$ cat src/rtl/fetch_unit.sv
// Instruction-fetch stage: owns the PC, drives the instruction-memory address and
// registers the fetched word and its PC for the decoder. Handles redirects, HALT and a cycle counter.
module fetch_unit #(
  parameter int instr_width = 9,
  parameter int pc_width    = 10,
  parameter int off_width   = 8,
  parameter int cnt_width   = 16
) (
  input  logic                   clk,
  input  logic                   rst_n,
  input  logic                   start,
  input  logic [pc_width-1:0]    start_addr,
  output logic [pc_width-1:0]    imem_addr,
  input  logic [instr_width-1:0] imem_rdata,
  input  logic                   stall,
  input  logic                   halt,
  input  logic                   branch_taken,
  input  logic [off_width-1:0]   branch_offset,
  input  logic                   jump,
  input  logic [pc_width-1:0]    jump_target,
  output logic [instr_width-1:0] instruction,
  output logic [pc_width-1:0]    instr_pc,
  output logic                   instr_valid,
  output logic                   done,
  output logic [cnt_width-1:0]   cycle_count
);

  typedef enum logic [1:0] {
    IDLE   = 2'd0,
    RUN    = 2'd1,
    HALTED = 2'd2
  } state_t;

  state_t                 state_reg;
  logic [pc_width-1:0]    pc_reg;
  logic [instr_width-1:0] instr_reg;
  logic [pc_width-1:0]    instr_pc_reg;
  logic                   instr_valid_reg;
  logic                   done_reg;
  logic [cnt_width-1:0]   cycle_count_reg;

  logic [pc_width-1:0]    branch_target;
  logic [pc_width-1:0]    pc_inc;
  logic                   cnt_saturated;

  // Target is relative to the PC of the branch itself; the sum wraps naturally.
  assign branch_target = instr_pc_reg + pc_width'($signed(branch_offset));
  assign pc_inc        = pc_reg + pc_width'(1);
  assign cnt_saturated = &cycle_count_reg;

  always_ff @(posedge clk or negedge rst_n) begin
    if (!rst_n) begin
      state_reg       <= IDLE;
      pc_reg          <= '0;
      instr_reg       <= '0;
      instr_pc_reg    <= '0;
      instr_valid_reg <= 1'b0;
      done_reg        <= 1'b0;
      cycle_count_reg <= '0;
    end else if (start) begin
      state_reg       <= RUN;
      pc_reg          <= start_addr;
      instr_reg       <= '0;
      instr_valid_reg <= 1'b0;
      done_reg        <= 1'b0;
      cycle_count_reg <= '0;
    end else begin
      case (state_reg)
        RUN: begin
          if (!cnt_saturated) begin
            cycle_count_reg <= cycle_count_reg + cnt_width'(1);
          end
          // Halt and redirects act on the word in the fetch/decode register and win over stall.
          if (halt && instr_valid_reg) begin
            state_reg       <= HALTED;
            done_reg        <= 1'b1;
            instr_valid_reg <= 1'b0;
          end else if (jump && instr_valid_reg) begin
            pc_reg          <= jump_target;
            instr_valid_reg <= 1'b0;
          end else if (branch_taken && instr_valid_reg) begin
            pc_reg          <= branch_target;
            instr_valid_reg <= 1'b0;
          end else if (!stall) begin
            instr_reg       <= imem_rdata;
            instr_pc_reg    <= pc_reg;
            instr_valid_reg <= 1'b1;
            pc_reg          <= pc_inc;
          end
        end
        default: begin
          state_reg <= state_reg;
        end
      endcase
    end
  end

  assign imem_addr   = pc_reg;
  assign instruction = instr_reg;
  assign instr_pc    = instr_pc_reg;
  assign instr_valid = instr_valid_reg;
  assign done        = done_reg;
  assign cycle_count = cycle_count_reg;

endmodule

$ cat config.mk
export PLATFORM = ihp-sg13g2
export DESIGN_NAME = fetch_unit
export DESIGN_NICKNAME = d
export VERILOG_FILES = /design/src/rtl/fetch_unit.sv
export SDC_FILE = /design/constraint.sdc
export NUM_CORES = 1
export LEC_CHECK = 0
export ABC_AREA = 1
export BUFFER_PORTS_ARGS = -buffer_cell sg13g2_buf_4
export CAP_MARGIN = 20
export CORE_ASPECT_RATIO = 0.7
export CORE_UTILIZATION = 46
export DETAILED_ROUTE_END_ITERATION = 6
export GPL_TIMING_DRIVEN = 0
export PLACE_DENSITY = 0.73
export SETUP_SLACK_MARGIN = 0.15
export SLEW_MARGIN = 20
export SYNTH_ARGS = -nofsm -noshare
export SYNTH_HDL_FRONTEND = slang
export SYNTH_SLANG_ARGS = --single-unit
export TNS_END_PERCENT = 100
$ cat constraint.sdc
create_clock -name clk -period 1.45 [get_ports clk]
set_input_delay 0.0725 -clock clk [delete_from_list [all_inputs] [get_ports clk]]
set_output_delay 0.0725 -clock clk [all_outputs]
set_load 0.03 [all_outputs]
==> impl_metrics.env, run 1 <==
export IMPL_cp_arrival_ps=1740
export IMPL_io_pins=91
export IMPL_fmax_ghz=0.613
export IMPL_hold_viol=0
export IMPL_core_rowCount=22
export IMPL_fin_ws_ps=-183
export IMPL_ir_worst_vdd_mv=13.4
export IMPL_syn_nets=400
export IMPL_tightest_slew_ps=269
export IMPL_syn2layout_area_growth_pct=64.6
export IMPL_slew_viol_final=0
export IMPL_via_per_inst=5.51
export IMPL_grt_pass1_vias=3338
export IMPL_first_iter_violations=213
export IMPL_cts_root_buffer="buf_4"
export IMPL_n_tap_cell=0
export IMPL_antenna_found_initial=0
export IMPL_synth_avg_cell_area_um2=13.9
export IMPL_portBuffers=90
export IMPL_yosysWarnings=1
export IMPL_period_needed_ps=1630
export IMPL_p_leak_nw=210
export IMPL_end_kind="register"
export IMPL_diodes=0
export IMPL_initial_core_util_pct=48.3
export IMPL_die_y_um=122
export IMPL_clock_latency_ps=240
export IMPL_drive_gt1_share_pct=37.4
export IMPL_die_area_um2=19400
export IMPL_final_nets=660
export IMPL_fanout_violations=0
export IMPL_dpl_cell_count=466
export IMPL_ys_ff_latch=48
export IMPL_power_density_nw_per_um2=582
export IMPL_synthCells=356
export IMPL_critPathKind="register to register"
export IMPL_utilization_pct=79.4
export IMPL_remaining_drc_errors=0
export IMPL_cts_buffer_depth=2
export IMPL_clk_pin_slew_ps=50
export IMPL_synth_top_cell_area_share_pct=47.5
export IMPL_grt_pass1_wl_um=22800
export IMPL_ys_types=28
export IMPL_fin_skew_ps=9.34
export IMPL_instances_no_fill=621
export IMPL_gp_congestion=0.544
export IMPL_dp_hpwl_um=9900
export IMPL_relSlewSlack_pct=89.3
export IMPL_clock_sinks=48
export IMPL_status="finished, violations left"
export IMPL_totalWireLength_um=15600
export IMPL_ant_nets=0
export IMPL_htreeDepth=3
export IMPL_drv_cap=0
export IMPL_cts_tree="built"
export IMPL_die_x_um=159
export IMPL_grt_ovfl_total=0
export IMPL_yosysTopAreaCell="dfrbpq_1"
export IMPL_track_usage_pct=10.6
export IMPL_largest_reg_flops=16
export IMPL_core_um2=10300
export IMPL_syn_area_um2=4950
export IMPL_setup_viol=20
export IMPL_vias=3419
export IMPL_grt_max_degree=9
export IMPL_firstDrtPassIters=4
export IMPL_final_period_utilization_pct=113
export IMPL_hold_path_class="primary input to register"
export IMPL_wl_per_cell_um=25.2
export IMPL_synth_area_leaders="dfrbpq_1 47%, nand2_1 9.8%, o21ai_1 6.2%, nand3_1 5.1%, nor2_1 5.0%"
export IMPL_worstPathRequired_ps=1560
export IMPL_synth_seq_area_share_pct=47.5
export IMPL_critPathLaunchType="register"
export IMPL_numCtsBuffers=9
export IMPL_crit_fanout=3
export IMPL_violations="negative setup slack"
export IMPL_rsz0062_at_grt="true"
## placed cells by master (no fill, tap or decap)
cell type and n:
o21ai_1 34, nand3_1 28, inv_1 30, nand2_1 50
or2_1 3, inv_2 10, nand2b_1 10, and3_1 1
nand4_1 1, nor2_1 8, xnor2_1 6, nand2b_2 1
a22oi_1 5, nor2b_1 5, xor2_1 6, a221oi_1 1
nand3b_1 2, a21o_1 1, nor3_1 3, buf_1 134
mux2_1 2, nand2_2 25, nor3_2 12, a21oi_1 11
buf_8 5, inv_4 4, dlygate4sd3_1 9, nor4_2 1
buf_2 25, dfrbpq_2 10, buf_4 100, nor2b_2 6
inv_8 1, a21oi_2 3, nor2_2 29, nor4_1 1
dfrbpq_1 38
## Yosys cell counts, drive strengths merged
library cell,n
a21o,1
a221oi,1
buf,8
xnor2,6
a21oi,14
nor2b,11
inv,45
nor3,15
nand4,1
nor4,2
nand3,28
nand2b,11
a22oi,5
mux2,2
xor2,6
o21ai,34
nand2,75
nand3b,2
dfrbpq,48
or2,3
nor2,37
and3,1
## per-layer routing
layer	routed length (um)	global-route usage [%]	vias up	part of all wire [%]
Metal5	30	0	-	0.19
Metal4	1120	0.471	2	7.2
Metal3	6440	15.8	171	41
Metal2	8050	28.0	1525	51
Metal1	-	-	1721	-
## worst max-delay path, stage by stage, from the launching register on
cell and delay, ps:
dfrbpq_2 190, nand3_1 130, nor2b_2 100, nand2_2 80, nor2b_2 60, buf_1 80, buf_1 60, buf_1 70
buf_1 70, buf_1 70, buf_1 80, buf_1 70, buf_1 70, buf_2 80, nand2_2 50, inv_4 40
nand2_2 40, inv_2 40, nor2_2 40, nor3_2 70
## kinds of logic (layout without fill, tap and decap cells)
family                 count (synthesis)  count (layout)  synth area share [%]
AND/OR/NAND/NOR                      186             186                  31.5
AO/OA/AOI/OAI                         55              55                  10.5
buffers and inverters                 53             318                  6.19
flip-flops                            48              48                  47.5
XOR/XNOR                              12              12                  3.52
multiplexers                           2               2                 0.733
## report_power, final
group	internal (W)	switching, W	total, W
logic	0.000886	0.00100	0.00189
clock network	0.000283	0.000312	0.000595
registers	0.00211	0.000151	0.00226
## final timing paths
path,startpoint,end,slack (ps),depth (start not counted)
min in group asynchronous,rst_n,instr_pc[4],360,3
max,cycle_count[1],cycle_count[7],-180,19
max in group asynchronous,rst_n,instr_pc[6],750,4
min,start_addr[5],imem_addr[5],20,3
max reg2reg,cycle_count[1],cycle_count[7],-180,19
min reg2reg,instruction[5],instruction[5],300,2
## metrics by stage
stage | power [W] | setup WS [ps] | TNS (ps) | hold slack (ps) | instance area (um^2)
4_1_cts | 0.00450 | -49.6 | -92.1 | 0.754 | 7600
3_3_place_gp | 0.00355 | -139 | -1930 | 246 | 6310
5_1_grt | 0.00497 | -321 | -4140 | 1.98 | 8150
6_report | 0.00474 | -183 | -1430 | 24.4 | 8150
3_5_place_dp | 0.00360 | -345 | -4790 | 252 | 6450
2_1_floorplan | 0.00304 | 21.8 | 0 | 170 | 5000
## layout make-up
type,count,area [um^2]
inverter,45,298
buffer,8,90.7
sequential,48,2370
fill,395,2110
timing repair buffer,249,2640
multi-input combinational,255,2570
clock buffer,16,181
## repair_timing
| action | 4_1_cts | 5_1_grt |
|---|---|---|
| setup buffers | 107 | 23 |
| hold buffers | 5 | 4 |
| hold endpoints to repair | 5 | 4 |
| setup endpoints to repair | 35 | 41 |
| gates resized for setup | 34 | 77 |
| pin swaps | 24 | 34 |
(Power assumes the default switching activity.)
==> run 2, diff against run 1 <==
==> constraint.sdc (replaced) <==
create_clock -name clk -period 2 [get_ports clk]
set_input_delay 0.1 -clock clk [delete_from_list [all_inputs] [get_ports clk]]
set_output_delay 0.1 -clock clk [all_outputs]
set_load 0.03 [all_outputs]
==> impl_metrics.env, run 2 (synthesis results as in run 1) <==
export IMPL_grt_max_degree=9
export IMPL_critPathKind="register to register"
export IMPL_drv_cap=0
export IMPL_slew_viol_final=0
export IMPL_n_tap_cell=0
export IMPL_dpl_instance_area_um2=6400
export IMPL_final_common_cell="buf_4"
export IMPL_dp_hpwl_um=9710
export IMPL_worstPathRequired_ps=2100
export IMPL_rsz0062_at_grt="false"
export IMPL_initial_core_util_pct=48.3
export IMPL_grt_busiest_layer="Metal2"
export IMPL_cts_setup_buffers=0
export IMPL_p_leak_nw=277
export IMPL_period_needed_ps=1650
export IMPL_multiInputGateArea_um2=2300
export IMPL_antenna_found_initial=0
export IMPL_status="finished clean"
export IMPL_gp_congestion=0.542
export IMPL_reg2reg_slack_ps=350
export IMPL_utilization_pct=63.8
export IMPL_grtUsagemetal2_pct=20.2
export IMPL_diodes=0
export IMPL_grt_ovfl_total=0
export IMPL_crit_fanout=8
export IMPL_die_x_um=159
export IMPL_io_pins=91
export IMPL_setup_viol=0
export IMPL_grt_pass1_wl_um=18100
export IMPL_cts_hold_buf=0
export IMPL_firstDrtPassIters=4
export IMPL_fanout_violations=0
export IMPL_hold_path_class="primary input to register"
export IMPL_min_from="imem_rdata[3]"
export IMPL_worst_r2r_path_depth=11
export IMPL_clock_latency_ps=230
export IMPL_holdPathEnd="instruction[3]"
export IMPL_worstHoldPathCells=3
export IMPL_core_rowCount=22
export IMPL_vias=2673
export IMPL_end_kind="register"
export IMPL_cts_buffer_depth=2
export IMPL_htreeDepth=3
export IMPL_cp_arrival_ps=1750
export IMPL_final_cell_mix="99 x buf_4, 66 x nand2_1, 48 x dfrbpq_1, 42 x inv_1, 34 x o21ai_1"
export IMPL_regArea_um2=2350
export IMPL_via_per_inst=5.63
export IMPL_hold_ws_ps=35.7
export IMPL_hold_viol=0
export IMPL_ant_nets=0
export IMPL_die_area_um2=19400
export IMPL_core_um2=10300
export IMPL_power_density_nw_per_um2=447
export IMPL_track_usage_pct=8.39
export IMPL_clock_sinks=48
export IMPL_final_nets=521
export IMPL_totalWireLength_um=11700
export IMPL_reg2reg_from="instr_valid"
export IMPL_cts_root_buffer="buf_4"
export IMPL_syn2layout_area_growth_pct=32.2
export IMPL_portBuffers=90
export IMPL_cts_tree="built"
export IMPL_die_y_um=122
export IMPL_fmax_ghz=0.605
export IMPL_fin_area_um2=6540
export IMPL_clk_pin_slew_ps=50
export IMPL_fin_skew_ps=4.62
export IMPL_grt_pass1_vias=2711
export IMPL_first_iter_violations=124
export IMPL_numCtsBuffers=9
export IMPL_final_period_utilization_pct=82.6
export IMPL_finalSetupTns_ps=0
export IMPL_gr_usage_metal3_pct=14.2
export IMPL_largest_reg_flops=16
export IMPL_relSlewSlack_pct=87.6
export IMPL_fill_cells=534
export IMPL_grt_util_metal4_pct=0
export IMPL_tightest_slew_ps=310
export IMPL_critPathLaunchType="register"
export IMPL_crit_reg2reg_capture="instruction[1]"
export IMPL_ir_worst_vdd_mv=7.11
export IMPL_wl_per_cell_um=24.6
export IMPL_dp_worst_setup_slack_ps=158
export IMPL_remaining_drc_errors=0
export IMPL_fin_ws_ps=347
export IMPL_drive_gt1_share_pct=25.7
==> run 2: stage by stage <==
stage          total power (W)  instances
2_1_floorplan          0.00217        356
3_3_place_gp           0.00254        446
3_5_place_dp           0.00257        466
4_1_cts                0.00294        475
5_1_grt                0.00307        475
6_report               0.00293        475
==> run 2: layout make-up <==
| class | count | share of cell area (%) |
|---|---|---|
| Buffer | 8 | 0.887 |
| Clock buffer | 9 | 2.00 |
| Inverter | 45 | 3.83 |
| Multi-Input combinational cell | 255 | 35.2 |
| Sequential cell | 48 | 35.9 |
| Timing Repair Buffer | 110 | 22.2 |
==> run 2: worst max-delay path by stage <==
stage / startpoint / endpoint / slack, ps / depth (start not counted)
after CTS: instr_valid / instruction[1] / 180 / 11
after detailed placement: instr_valid / instruction[2] / 160 / 11
after global placement: instr_valid / instr_pc[9] / 390 / 9
final: instr_valid / instruction[1] / 350 / 11
after global routing: instr_valid / instruction[8] / 170 / 11
after floorplan: cycle_count[1] / cycle_count[14] / 510 / 15
==> run 2: critical path, stage by stage (launching register included) <==
cell and delay (ps):
dfrbpq_1 240, nand2_2 120, inv_1 110, nor2_2 110
nand3_1 90, nor2_1 90, nand2_1 90, buf_1 120
buf_2 150, buf_1 120, buf_1 160, o21ai_1 120
==> run 2: where the power goes <==
| group | internal, W | total [W] | switching, W |
|---|---|---|---|
| clock network | 0.000165 | 0.000369 | 0.000204 |
| registers | 0.00152 | 0.00162 | 0.000106 |
| logic | 0.000401 | 0.000932 | 0.000531 |
==> run 2: per-layer routing <==
metal | vias up | wire (um)
Metal5 | - | 48
Metal2 | 1198 | 5770
Metal1 | 1426 | -
Metal3 | 47 | 5670
Metal4 | 2 | 199
==> run 2: what timing repair did <==
action / in CTS / in global routing
resized for setup: 1 / 3
pin swaps: 0 / 0
setup endpoints to repair: 1 / 10
==> run 3, diff against run 2 <==
--- a/config.mk
+++ b/config.mk
@@ -5,14 +5,14 @@
 export SDC_FILE = /design/constraint.sdc
 export NUM_CORES = 1
 export LEC_CHECK = 0
-export ABC_AREA = 1
+export ABC_AREA = 0
 export BUFFER_PORTS_ARGS = -buffer_cell sg13g2_buf_4
 export CAP_MARGIN = 20
 export CORE_ASPECT_RATIO = 0.7
 export CORE_UTILIZATION = 46
 export DETAILED_ROUTE_END_ITERATION = 6
 export GPL_TIMING_DRIVEN = 0
-export PLACE_DENSITY = 0.73
+export PLACE_DENSITY = 0.75
 export SETUP_SLACK_MARGIN = 0.15
 export SLEW_MARGIN = 20
 export SYNTH_ARGS = -nofsm -noshare
==> constraint.sdc (replaced) <==
create_clock -name clk -period 1.4 [get_ports clk]
set_input_delay 0.07 -clock clk [delete_from_list [all_inputs] [get_ports clk]]
set_output_delay 0.07 -clock clk [all_outputs]
set_load 0.03 [all_outputs]
==> impl_metrics.env, run 3 <==
export IMPL_status="finished, violations left"
export IMPL_violations="negative setup slack"
export IMPL_grt_max_degree=9
export IMPL_synthMuxAreaShare_pct=6.19
export IMPL_crit_fanout=4
export IMPL_grt_pass1_vias=2953
export IMPL_final_cell_mix="99 x buf_4, 64 x buf_1, 41 x nand2_1, 32 x dfrbpq_1, 31 x o21ai_1"
export IMPL_synthXorXnorAreaFrac_pct=8.53
export IMPL_drive_gt1_share_pct=28.7
export IMPL_via_per_inst=5.82
export IMPL_ant_nets=0
export IMPL_antenna_found_initial=0
export IMPL_ys_flop_type="dfrbpq_1"
export IMPL_synthCells=344
export IMPL_worstPathRequired_ps=1520
export IMPL_cts_buffer_depth=2
export IMPL_cts_tree="built"
export IMPL_synth_compound_area_share_pct=13.6
export IMPL_yosys_area_share_simple_pct=23.4
export IMPL_drv_cap=0
export IMPL_dpl_cell_count=452
export IMPL_firstDrtPassIters=4
export IMPL_setup_viol=7
export IMPL_hold_path_class="primary input to register"
export IMPL_gp_congestion=0.486
export IMPL_yosysMostFrequentCell="dfrbpq_1"
export IMPL_dp_worst_setup_slack_ps=-415
export IMPL_initial_core_util_pct=47.5
export IMPL_cp_arrival_ps=1650
export IMPL_totalWireLength_um=13400
export IMPL_dpl_instance_area_um2=6720
export IMPL_instances_no_fill=516
export IMPL_ys_ff_latch=48
export IMPL_clk_pin_slew_ps=50
export IMPL_syn2layout_area_growth_pct=41.5
export IMPL_fin_area_um2=7460
export IMPL_fmax_ghz=0.655
export IMPL_dp_hpwl_um=10100
export IMPL_final_period_utilization_pct=109
export IMPL_die_area_um2=20300
export IMPL_die_y_um=125
export IMPL_largest_reg_flops=16
export IMPL_yosysTopAreaCell="dfrbpq_1"
export IMPL_fin_ws_ps=-127
export IMPL_grt_pass1_wl_um=20000
export IMPL_relSlewSlack_pct=90.0
export IMPL_power_density_nw_per_um2=578
export IMPL_track_usage_pct=8.73
export IMPL_clock_sinks=48
export IMPL_synth_top_cell_area_share_pct=44.6
export IMPL_tightest_slew_ps=250
export IMPL_utilization_pct=67.2
export IMPL_numCtsBuffers=9
export IMPL_p_leak_nw=278
export IMPL_remaining_drc_errors=0
export IMPL_fanout_violations=0
export IMPL_yosysWarnings=1
export IMPL_portBuffers=89
export IMPL_vias=3002
export IMPL_ys_types=23
export IMPL_core_um2=11100
export IMPL_core_rowCount=23
export IMPL_synthTopCellsByCount="48 x dfrbpq_1, 43 x nand2_1, 31 x o21ai_1"
export IMPL_rsz0062_at_grt="true"
export IMPL_ir_worst_vdd_mv=6.98
export IMPL_wl_per_cell_um=25.9
export IMPL_period_needed_ps=1530
export IMPL_syn_area_um2=5270
export IMPL_final_common_cell="buf_4"
export IMPL_die_x_um=163
export IMPL_fin_skew_ps=10.8
export IMPL_critPathLaunchType="register"
export IMPL_end_kind="register"
export IMPL_grt_ovfl_total=0
export IMPL_first_iter_violations=228
export IMPL_n_tap_cell=0
export IMPL_final_nets=555
export IMPL_synth_seq_area_share_pct=44.6
export IMPL_synth_area_leaders="dfrbpq_1 45%, mux2_1 6.2%, nand2_1 5.9%, o21ai_1 5.3%, xor2_1 4.7%"
export IMPL_io_pins=91
export IMPL_critPathKind="register to register"
export IMPL_slew_viol_final=0
export IMPL_clock_latency_ps=240
export IMPL_synth_comb_area_leader="simple AND/OR/NAND/NOR gates"
export IMPL_syn_nets=388
export IMPL_htreeDepth=3
export IMPL_synth_avg_cell_area_um2=15.3
export IMPL_diodes=0
export IMPL_cts_root_buffer="buf_4"
export IMPL_finalSetupTns_ps=-687
export IMPL_hold_viol=0
[run 3: path summary, 6_finish.rpt]
kind,start,to,slack (ps),depth (start not counted)
max,instr_pc[0],imem_addr[3],-130,13
min,start_addr[8],imem_addr[8],20,3
max reg2reg,instr_pc[0],imem_addr[3],-130,13
min reg2reg,cycle_count[9],cycle_count[9],320,2
max in group asynchronous,rst_n,instruction[6],550,4
min in group asynchronous,rst_n,instr_valid,170,2
[run 3: cells by family after synthesis]
kind of cell | Yosys count
compound gates | 72
xor+xnor | 31
buf+inv | 31
simple gates | 144
mux | 18
flops | 48
[run 3: power by group]
group          internal [W]  switching, W  total [W]
combinational      0.000701      0.000717    0.00142
clock              0.000293      0.000334   0.000628
sequential          0.00211      0.000154    0.00227
[run 3: worst max-delay path, cell delays in order, from the launching register on]
cell      delay [ps]
dfrbpq_2         210
nand3_1          110
a221oi_1         200
buf_1            110
buf_1             60
buf_1             70
buf_1             60
buf_1             60
buf_1             60
buf_1             70
xnor2_1          100
nand2_1           70
a221oi_1         140
o21ai_1           80
[run 3: area by class of cell]
class	instances	area, um^2
fill	572	3640
timing repair buffer	156	1900
inverter	17	92.5
buffer	14	112
multi-input combinational	265	2800
sequential	48	2380
clock buffer	16	181
[run 3: metal layers]
layer | share of wire [%] | up-vias | track usage (%) | wire length [um]
Metal1 | - | 1563 | - | -
Metal2 | 52 | 1360 | 21.8 | 6950
Metal3 | 45 | 77 | 13.9 | 6010
Metal4 | 2.9 | 2 | 0 | 381
Metal5 | 0.13 | - | 0 | 18
[run 3: metrics by stage]
step                      hold WS, ps  power [W]
after floorplan                   167    0.00300
after global placement            238    0.00346
after detailed placement          243    0.00351
after CTS                        12.4    0.00424
after global routing             6.22    0.00451
final                            20.5    0.00431
[run 3: timing repair]
action,CTS,global route
gates resized for setup,24,18
setup buffers,25,18
hold endpoints to repair,4,1
pin swaps,16,13
setup endpoints to repair,32,36
hold buffers,4,1
